--- config.mk ---
export PLATFORM = ihp-sg13g2
export DESIGN_NAME = fifo_ptr_ctrl
export DESIGN_NICKNAME = d
export VERILOG_FILES = /design/src/rtl/fifo_ptr_ctrl.sv
export SDC_FILE = /design/constraint.sdc
export NUM_CORES = 1
export LEC_CHECK = 0
export BUFFER_PORTS_ARGS = -buffer_cell sg13g2_buf_2
export CORE_MARGIN = 20
export CORE_UTILIZATION = 53
export DETAILED_ROUTE_END_ITERATION = 16
export PLACE_DENSITY = 0.8
export REMOVE_ABC_BUFFERS = 1
export SLEW_MARGIN = 20
export SYNTH_ARGS = -nofsm -noshare
export SYNTH_HDL_FRONTEND = slang
export SYNTH_SLANG_ARGS = --single-unit
--- constraint.sdc ---
create_clock -name clk -period 1.62 [get_ports clk]
set_input_delay 0.081 -clock clk [delete_from_list [all_inputs] [get_ports clk]]
set_output_delay 0.081 -clock clk [all_outputs]
set_load 0.05 [all_outputs]
--- src/rtl/fifo_ptr_ctrl.sv ---
// Pointer/occupancy controller for a synchronous FIFO: wrapping (K+1)-bit read/write
// pointers, occupancy count, registered status flags, sticky errors and Gray pointer copies.
module fifo_ptr_ctrl #(
  parameter int K      = 4,
  parameter int AF_LVL = 14,
  parameter int AE_LVL = 2
) (
  input  logic         clk,
  input  logic         rst,
  input  logic         clr,
  input  logic         wr_en,
  input  logic         rd_en,
  output logic         wr_ok,
  output logic         rd_ok,
  output logic [K-1:0] wr_addr,
  output logic [K-1:0] rd_addr,
  output logic [K:0]   wr_ptr_gray,
  output logic [K:0]   rd_ptr_gray,
  output logic [K:0]   count,
  output logic         full,
  output logic         empty,
  output logic         almost_full,
  output logic         almost_empty,
  output logic         overflow,
  output logic         underflow
);

  localparam logic [K:0] DEPTH = {1'b1, {K{1'b0}}};
  localparam logic [K:0] ONE   = {{K{1'b0}}, 1'b1};
  localparam logic [K:0] AF    = AF_LVL[K:0];
  localparam logic [K:0] AE    = AE_LVL[K:0];

  logic [K:0] wr_ptr, rd_ptr;
  logic [K:0] wr_ptr_n, rd_ptr_n, count_n;

  // Acceptance depends only on registered flags, so wr_en never reaches rd_ok and vice versa.
  assign wr_ok   = wr_en & ~full;
  assign rd_ok   = rd_en & ~empty;
  assign wr_addr = wr_ptr[K-1:0];
  assign rd_addr = rd_ptr[K-1:0];

  always_comb begin
    wr_ptr_n = wr_ok ? wr_ptr + ONE : wr_ptr;
    rd_ptr_n = rd_ok ? rd_ptr + ONE : rd_ptr;
    count_n  = count;
    case ({wr_ok, rd_ok})
      2'b10:   count_n = count + ONE;
      2'b01:   count_n = count - ONE;
      default: count_n = count;
    endcase
  end

  always_ff @(posedge clk or posedge rst) begin
    if (rst) begin
      wr_ptr       <= '0;
      rd_ptr       <= '0;
      wr_ptr_gray  <= '0;
      rd_ptr_gray  <= '0;
      count        <= '0;
      full         <= 1'b0;
      empty        <= 1'b1;
      almost_full  <= 1'b0;
      almost_empty <= 1'b1;
      overflow     <= 1'b0;
      underflow    <= 1'b0;
    end else if (clr) begin
      wr_ptr       <= '0;
      rd_ptr       <= '0;
      wr_ptr_gray  <= '0;
      rd_ptr_gray  <= '0;
      count        <= '0;
      full         <= 1'b0;
      empty        <= 1'b1;
      almost_full  <= 1'b0;
      almost_empty <= 1'b1;
      overflow     <= 1'b0;
      underflow    <= 1'b0;
    end else begin
      wr_ptr       <= wr_ptr_n;
      rd_ptr       <= rd_ptr_n;
      wr_ptr_gray  <= wr_ptr_n ^ (wr_ptr_n >> 1);
      rd_ptr_gray  <= rd_ptr_n ^ (rd_ptr_n >> 1);
      count        <= count_n;
      // Flags decode the next count so they line up with count in the same cycle.
      full         <= (count_n == DEPTH);
      empty        <= (count_n == '0);
      almost_full  <= (count_n >= AF);
      almost_empty <= (count_n <= AE);
      overflow     <= overflow | (wr_en & full);
      underflow    <= underflow | (rd_en & empty);
    end
  end

endmodule

======== Word-level counts from Yosys, hierarchy flattened ========
Index checks and enable logic that the tools add are counted.
storage, ports and cells
  memory bits (read-only) ................. 0
  register bits after elaboration ......... 31
  memories ................................ 0
  memory bits (writable) .................. 0
  latch bits .............................. 0
cells by class
  order comparisons ....................... 2
  bitwise gates (word level) .............. 10
  divide/modulo/power cells ............... 0
  $add $sub $neg .......................... 4
  multipliers ............................. 0
  equal/unequal tests ..................... 3
  reductions and logical operators ........ 1
  multiplexer cells ....................... 14
  shifts and indexed selects .............. 0
operators with widths
  operator             number
  $mux 5               7
  $add 5x1->5 const B  3
  $pmux 5 s2           1
  $xor 5x4->5          2
  $mux 1               6
  $eq 5x5->1 const B   1
  $ge 5x4->1 const B   1
  $le 5x2->1 const B   1
  $logic_not 5->1      1
  $sub 5x1->5 const B  1
  $and 1x1->1          4
  $eq 2x1->1 const B   1
  $eq 2x2->1 const B   1
  $not 1->1            2
  $or 1x1->1           2

======== Logic depth before layout (Yosys ltp) ========
Gate-level depths: netlist of the first run.
  depth in word-level cells ............... 6
  mapped depth ............................ 7
  gate-level depth less buffers ........... 6

======== Worst setup path after synthesis of the first run ========
Ideal clock, no wire load.
  path type ............................... register to register
  start point ............................. register count[0]
  end point ............................... register almost_empty
  cell stages (with the launch flop) ...... 7
  required time ........................... 1,492 ps
  data arrival time ....................... 1,052 ps
  setup slack ............................. 440 ps
  cell sequence ........................... dfrbpq_1 -> buf_16 -> nand3b_1 -> nor2_2 -> a22oi_1 -> mux2_1 -> nand3_1
between the ends
  longest elaborated chain between the ends .. 4
  elaborated cells between the ends (all ways) .. 5
  classes of those cells .................. 2 x add/sub; 1 x order compare; 2 x mux
RTL lines
  element                                     RTL line  text
  from (decl)                                 19        output logic [K:0] count,
  from (signal assigned)                      83        count <= count_n;
  $sub 5x1->5 or $add 5x1->5 (tied branches)  48, 47
  $pmux 5 s2 (*)                              46        case ({wr_ok, rd_ok})
  $le 5x2->1 (*)                              88        almost_empty <= (count_n <= AE);
  $mux 1 (*)                                  66        end else if (clr) begin
  to (signal assigned)                        88
  to (decl)                                   23        output logic almost_empty,
Every way passes the cells marked *; elsewhere a longest branch is shown, timed or not.

======== Worst setup path after layout of the first run ========
  start point ............................. register empty
  end point ............................... register rd_ptr[4]
between the ends
  longest elaborated chain between the ends .. 4
RTL lines
  element                 RTL line  text
  from (decl)             21        output logic empty,
  from (signal assigned)  86        empty <= (count_n == '0);
  $not 1->1               38        assign rd_ok = rd_en & ~empty;
  $and 1x1->1             38
  $mux 5                  44        rd_ptr_n = rd_ok ? rd_ptr + ONE : rd_ptr;
  $mux 5                  66
  to (signal assigned)    80        rd_ptr <= rd_ptr_n;
  to (decl)               33        logic [K:0] wr_ptr, rd_ptr;
No other way between the ends.

==> impl_results.rst, run 1 <==
.. list-table::
   :header-rows: 1

   * - Metric
     - Value
   * - Outcome
     - finished, final reports clean
   * - Clk pwr share
     - 0.199
   * - CTS tree
     - done
   * - Start point of the critical path
     - empty$_DFF_PP1_
   * - Cell count after synthesis
     - 145
   * - Hold Path Class
     - in2reg
   * - Max H-tree Level
     - 3
   * - Signal arrival time at the worst endpoint
     - 1.28 ns
   * - Root buffer selected by CTS
     - buf_4
   * - Worst setup path class
     - reg2reg
   * - Endpoint class of the critical path
     - flop
   * - Maximum vdd ir drop
     - 4.28 mV
   * - Count of routing violations after the opening detailed-route iteration
     - 137
   * - Starting density of the core
     - 0.585
   * - Placer's final routability congestion estimate
     - 0.528
   * - Top cells by count, synth
     - nor2_1 (33), dfrbpq_1 (29), xor2_1 (13), xnor2_1 (9), inv_1 (7)
   * - Fmax
     - 838 MHz
   * - Ant diodes
     - 0
   * - Combined area of the multi-input logic cells
     - 1070 sq um
   * - Area growth from synthesis to layout
     - 16.9%
   * - Share of the synthesized area in the top cell type
     - 0.540
   * - I/O pin count
     - 36
   * - Post-route minimum period
     - 1.19 ns
   * - Pins over their fanout limit
     - 0
   * - Proportion of power drawn by combinational gates
     - 0.205
   * - Final setup skew
     - 0.00331 ns
   * - Number of distinct library cell variants in the gate-level netlist after synthesis
     - 32
   * - Count of non-filler cells in the finished layout
     - 196
   * - Number of clock buffers inserted by TritonCTS
     - 9
   * - Sw frac
     - 0.247
   * - Average wire length per cell after detail routing
     - 22.3 microns
   * - Register share of total power
     - 0.596
   * - Residual overflow from global routing
     - 0
   * - Via Count
     - 1120
   * - Insertion delay to the later sink of the worst-skew pair
     - 0.21 ns
   * - Die Area
     - 12200 sq um
   * - #FFs+latches synth
     - 29
   * - Worst reg2reg path depth
     - 7
   * - Remaining design rule violation count
     - 0
   * - Mean number of vias per cell
     - 5.71
   * - Antenna violation net count after detailed routing
     - 0
   * - Total of buffers placed on input and output ports
     - 35
   * - Switching power
     - 457 uW
   * - Core box area
     - 4500 sq um
   * - Wire length of the first global-routing pass
     - 6.88 mm
   * - Total number of yosys warnings
     - 1
   * - Element type at the critical path start
     - flop
   * - Non-Filler Cell Area, Final
     - 3080 sq um
   * - Data required time of the worst path
     - 1.71 ns
   * - Placed cell area
     - 2930 sq um
   * - Worst relative slew slack
     - 0.903
   * - Number of setup violations in the final report
     - 0
   * - Setup bufs post-CTS
     - 0
   * - Post-detailed-placement half-perimeter wirelength
     - 3.46 mm
   * - Transition time at the pin with the least slew margin
     - 0.243 ns
   * - Syn avg cell area
     - 18.2 sq um
   * - Overall track demand over capacity in global routing
     - 0.0527
   * - PnR Total Power
     - 1.85 mW
   * - Cell taking the most area after synthesis
     - dfrbpq_1
   * - Final max-slew violation count
     - 0
   * - Horizontal extent of the die
     - 110 microns
   * - Net count, final
     - 200
   * - Part of the Yosys area used for sequential elements
     - 0.540
   * - Netlist area before placement
     - 2630 sq um
   * - Placement Setup Slack
     - 0.441 ns
   * - Tap Count
     - 0
   * - Sink Count
     - 29
   * - Leakage dissipation
     - 108 nW
   * - Setup slack of the most critical reg-to-reg path
     - 0.43 ns
   * - FF-to-FF End
     - rd_ptr[4]$_DFF_PP0_
   * - Ys flop type
     - dfrbpq_1
   * - Placed cell count
     - 184
   * - Fraction of final layout cells sized beyond drive strength 1
     - 0.255
   * - CP endpoint
     - rd_ptr[4]$_DFF_PP0_
   * - Height of the die
     - 110 microns
   * - Final count of hold timing violations
     - 0
   * - Clk buf depth
     - 2
   * - Maximum number of pins on one net before global-route repair
     - 9
   * - Top cells by area in the synthesized netlist
     - dfrbpq_1 (54%), nor2_1 (9.1%), xor2_1 (7.2%)
   * - Number of antenna violations at the first check in global routing
     - 0
   * - Final worst-path cycle share
     - 0.736
   * - Routed wire length
     - 4.38 mm
   * - 1st-pass router iterations
     - 4
   * - Startpoint of the worst-slack reg-to-reg timing path
     - empty$_DFF_PP1_
   * - Maximum Capacitance Violations
     - 0
   * - Cells resized by post-CTS repair
     - 0
   * - Total power density per cell area
     - 601 nW/um^2
   * - Number of standard-cell rows in the floorplan
     - 17
   * - Setup repair after global routing missed its margin
     - false
   * - Register cell area after layout
     - 1420 sq um
   * - Final worst slack
     - 0.427 ns
   * - Post-CTS clock slew at the launch and capture registers of the worst setup and hold paths
     - 0.04 ns
   * - Post-route setup TNS
     - 0 ns
   * - Max Fanout on Critical Path
     - 7
   * - Count of fill cells added during filler insertion
     - 212
   * - Number of global-route vias before repair
     - 1085
   * - Internal power component
     - 1.39 mW
   * - Number of hold buffers added after cts
     - 0
   * - Library cell with the highest instance count after synthesis
     - nor2_1
==> critical path, stage by stage, from the launching register on <==
cell      delay [ns]
dfrbpq_1        0.20
nand2_2         0.12
inv_1           0.12
buf_1           0.18
and4_1          0.23
nand2_1         0.08
xor2_1          0.10
nor2_1          0.05
==> flip-flops by register name (all words and copies together) (netlist names) <==
name          flops
wr_ptr            5
rd_ptr_gray       4
count             5
almost_empty      1
rd_ptr            5
wr_ptr_gray       4
full              1
empty             1
overflow          1
almost_full       1
underflow         1
==> area by class of cell <==
class                           count  area share
Sequential cell                    29       0.462
Inverter                            7      0.0124
Multi-Input combinational cell    102       0.349
Timing Repair Buffer               46       0.129
Clock inverter                      3     0.00531
Clock buffer                        9      0.0425
==> cell families after synthesis <==
logic type | count (synthesis) | share of synthesized area
muxes | 3 | 0.0214
DFF | 29 | 0.540
and+or+nand+nor | 62 | 0.207
AOI/OAI and AO/OA | 15 | 0.0579
xor gates and xnor gates | 22 | 0.121
buffers and inverters | 14 | 0.0524
==> metrics by stage <==
| step | hold slack [ns] | utilization |
|---|---|---|
| after floorplan | 0.137 | - |
| after global placement | 0.258 | 0.651 |
| after detailed placement | 0.262 | 0.651 |
| after CTS | 0.0319 | 0.683 |
| after global routing | 0.0281 | 0.683 |
| final | 0.0410 | 0.683 |
==> worst min-delay path by stage <==
stage                       to  cells after the start  startpoint  slack (ns)
4_1_cts        empty$_DFF_PP1_                      2         clr        0.03
3_5_place_dp   empty$_DFF_PP1_                      2         clr        0.26
2_1_floorplan  empty$_DFF_PP1_                      1         clr        0.14
3_3_place_gp   empty$_DFF_PP1_                      2         clr        0.26
6_report       empty$_DFF_PP1_                      2         clr        0.04
5_1_grt        empty$_DFF_PP1_                      2         clr        0.03
==> routing by layer <==
layer / wire (microns) / global-route usage / vias up
Metal1: - / - / 603
Metal2: 2510 / 0.146 / 486
Metal3: 1700 / 0.0741 / 29
Metal4: 156 / 0 / 2
Metal5: 20 / 0 / -
==> cells in the final DEF, fill, tap and decap left out, drive strengths merged <==
cell / netlist / final
inv: 7 / 10
nand4: 1 / 1
a22oi: 3 / 3
buf: 7 / 55
and4: 2 / 2
mux2: 3 / 3
nand3: 2 / 2
a221oi: 2 / 2
xnor2: 9 / 9
and3: 2 / 2
xor2: 13 / 13
and2: 3 / 3
or2: 2 / 2
dfrbpq: 29 / 29
a21oi: 6 / 6
nand3b: 2 / 2
nand2b: 2 / 2
nor2: 34 / 34
nor3: 2 / 2
nor4: 2 / 2
nand2: 5 / 5
or3: 1 / 1
nor2b: 2 / 2
o21ai: 4 / 4
==> power groups by stage <==
stage,clock network [mW],logic [mW],registers [mW]
4_1_cts,0.380,0.381,1.10
2_1_floorplan,0,0.172,1.20
5_1_grt,0.405,0.408,1.11
6_report,0.369,0.378,1.10
3_5_place_dp,0,0.380,1.11
3_3_place_gp,0,0.371,1.11
(Power assumes the default switching activity.)
==> run 2, diff against run 1 <==
==> constraint.sdc (replaced) <==
create_clock -name clk -period 1.2 [get_ports clk]
set_input_delay 0.06 -clock clk [delete_from_list [all_inputs] [get_ports clk]]
set_output_delay 0.06 -clock clk [all_outputs]
set_load 0.05 [all_outputs]
==> run 2 against run 1 <==
Compared with the run above: die area did not move; clock power grew 39%; global-route usage up 0.27 points; power rose by 36%; largest power group unchanged; combinational power increased by 38%; final area up 0.94%.
==> impl_results.rst, run 2 (same netlist as run 1, synthesis figures left out) <==
.. list-table::
   :header-rows: 1

   * - Metric
     - Value
   * - Sink Count
     - 29 (unchanged)
   * - Final max-slew violation count
     - 0 (unchanged)
   * - Non-Filler Cell Area, Final
     - 3110 sq um (+0.94%)
   * - Maximum Capacitance Violations
     - 0 (unchanged)
   * - Sw frac
     - 0.252 (+0.00537)
   * - Number of hold buffers added after cts
     - 0 (unchanged)
   * - Count of routing violations after the opening detailed-route iteration
     - 79 (-42%)
   * - Number of global-route vias before repair
     - 1112 (+2.5%)
   * - Net count, final
     - 204 (+2.0%)
   * - Antenna violation net count after detailed routing
     - 0 (unchanged)
   * - Post-route minimum period
     - 1.11 ns (-0.0800 ns)
   * - Post-CTS clock slew at the launch and capture registers of the worst setup and hold paths
     - 0.04 ns (about the same)
   * - Starting density of the core
     - 0.585 (unchanged)
   * - Average wire length per cell after detail routing
     - 22.6 microns (+1.2%)
   * - Remaining design rule violation count
     - 0 (unchanged)
   * - Via Count
     - 1121 (+0.089%)
   * - Number of setup violations in the final report
     - 0 (unchanged)
   * - Maximum number of pins on one net before global-route repair
     - 9 (unchanged)
   * - Post-detailed-placement half-perimeter wirelength
     - 3.51 mm (+1.4%)
   * - Final setup skew
     - 0.00426 ns (+0.000950 ns)
   * - Switching power
     - 635 uW (+39%)
   * - Internal power component
     - 1.88 mW (+35%)
   * - Number of antenna violations at the first check in global routing
     - 0 (unchanged)
   * - Pins over their fanout limit
     - 0 (unchanged)
   * - Total of buffers placed on input and output ports
     - 35 (unchanged)
   * - Maximum vdd ir drop
     - 4.57 mV (+6.8%)
   * - Routed wire length
     - 4.53 mm (+3.3%)
   * - Mean number of vias per cell
     - 5.61 (-1.9%)
   * - Leakage dissipation
     - 104 nW (-4.0%)
   * - Data required time of the worst path
     - 1.30 ns (-0.41 ns)
   * - Post-route setup TNS
     - 0 ns (unchanged)
   * - Endpoint class of the critical path
     - flop
   * - Element type at the critical path start
     - flop
   * - Top library cells by usage in the layout, fill and taps aside
     - buf_2 (35), nor2_1 (33), dfrbpq_1 (29), buf_1 (15), xor2_1 (13)
   * - Worst setup path class
     - reg2reg
   * - CTS tree
     - done
   * - Placer's final routability congestion estimate
     - 0.526 (-0.40%)
   * - Commonest non-fill, non-tap cell in the layout
     - buf_2
   * - PnR Total Power
     - 2.52 mW (+36%)
   * - Fmax
     - 899 MHz (+7.2%)
   * - Number of standard-cell rows in the floorplan
     - 17 (unchanged)
   * - Die Area
     - 12200 sq um (unchanged)
   * - Setup bufs post-CTS
     - 0 (unchanged)
   * - Outcome
     - finished, final reports clean
   * - Root buffer selected by CTS
     - buf_4
   * - Setup repair after global routing missed its margin
     - false
   * - Total power density per cell area
     - 810 nW/um^2 (+35%)
   * - Horizontal extent of the die
     - 110 microns (unchanged)
   * - Clk buf depth
     - 2 (unchanged)
   * - Cells resized by post-CTS repair
     - 0 (unchanged)
   * - Height of the die
     - 110 microns (unchanged)
   * - Tap Count
     - 0 (unchanged)
   * - Wire length on Metal2
     - 2.59 mm (+3.4%)
   * - Total Metal3 wirelength after detailed routing
     - 1.82 mm (+7.4%)
   * - Ant diodes
     - 0 (unchanged)
   * - Metal4 layer wire length in the routed design
     - 110 microns (-29%)
   * - Final count of hold timing violations
     - 0 (unchanged)
   * - Fraction of final layout cells sized beyond drive strength 1
     - 0.250 (-0.00510)
   * - Core box area
     - 4500 sq um (unchanged)
   * - Clk pwr share
     - 0.204 (+0.005)
   * - Number of clock buffers inserted by TritonCTS
     - 9 (unchanged)
   * - Wire length of the first global-routing pass
     - 7.17 mm (+4.3%)
   * - Largest registers
     - count x5, rd_ptr x5, wr_ptr x5
   * - Signal arrival time at the worst endpoint
     - 1.21 ns (-0.07 ns)
   * - Hold Path Class
     - in2reg
   * - Residual overflow from global routing
     - 0 (unchanged)
   * - Overall track demand over capacity in global routing
     - 0.0554 (+0.00270)
   * - Worst relative slew slack
     - 0.896 (-0.00758)
   * - Transition time at the pin with the least slew margin
     - 0.262 ns (+0.0190 ns)
   * - Proportion of power drawn by combinational gates
     - 0.207 (+0.002)
   * - I/O pin count
     - 36 (unchanged)
   * - Max Fanout on Critical Path
     - 5 (-2)
   * - Placed cell area
     - 2960 sq um (+0.99%)
   * - Area growth from synthesis to layout
     - 18.0%
   * - 1st-pass router iterations
     - 4 (unchanged)
   * - Utilization after layout
     - 0.690 (+0.00645)
   * - Insertion delay to the later sink of the worst-skew pair
     - 0.22 ns (about the same)
   * - Register share of total power
     - 0.590 (-0.006)
   * - Max H-tree Level
     - 3 (unchanged)
   * - Final worst-path cycle share
     - 0.927 (+0.191)
[run 2: cell count changes in the layout (fill, tap and decap cells not counted), sizes merged]
cell  previous run  this run
buf             55        59
[run 2: layout make-up]
class | instances | area (sq um)
clock inverters | 3 | 16.3
fillers | 225 | 1400
inverters | 7 | 38.1
clock buffers | 9 | 131
flip-flops and latches | 29 | 1420
multi-input cells | 102 | 1070
repair buffers | 50 | 426
[run 2: routing by layer]
layer,global-route usage,part of all wire,vias to the layer above
Metal3,0.0783,0.40,30
Metal2,0.153,0.57,484
Metal4,0,0.024,0
Metal1,-,-,607
Metal5,0,0,-
[run 2: power by group through the flow]
stage	sequential (mW)	combinational [mW]	clock (mW)
2_1_floorplan	1.62	0.232	0
3_3_place_gp	1.49	0.508	0
3_5_place_dp	1.50	0.519	0
4_1_cts	1.48	0.526	0.528
5_1_grt	1.49	0.559	0.561
6_report	1.48	0.520	0.512
[run 2: final timing paths]
kind	start	end	slack, ns	cells past startpoint
setup / recovery	full$_DFF_PP0_	full$_DFF_PP0_	0.09	6
hold / removal	clr	empty$_DFF_PP1_	0.04	2
setup reg to reg	full$_DFF_PP0_	full$_DFF_PP0_	0.09	6
hold reg to reg	overflow$_DFF_PP0_	overflow$_DFF_PP0_	0.28	2
max in group asynchronous	rst	rd_ptr[4]$_DFF_PP0_	0.75	3
min in group asynchronous	rst	empty$_DFF_PP1_	0.16	2
[run 2: critical path: stages (launching register included)]
cell and delay (ns):
dfrbpq_1 0.21, nor2b_2 0.08, buf_1 0.15, xnor2_1 0.13
nor4_1 0.24, o21ai_1 0.12, nor2_1 0.06
[run 2: metrics by stage]
step / instances / setup WS, ns / hold slack [ns]
detailed placement: 188 / 0.116 / 0.255
finish: 200 / 0.0872 / 0.0365
global route: 200 / 0.00486 / 0.0318
CTS: 200 / 0.0993 / 0.0301
floorplan: 138 / -0.0841 / 0.116
global placement: 188 / 0.177 / 0.243
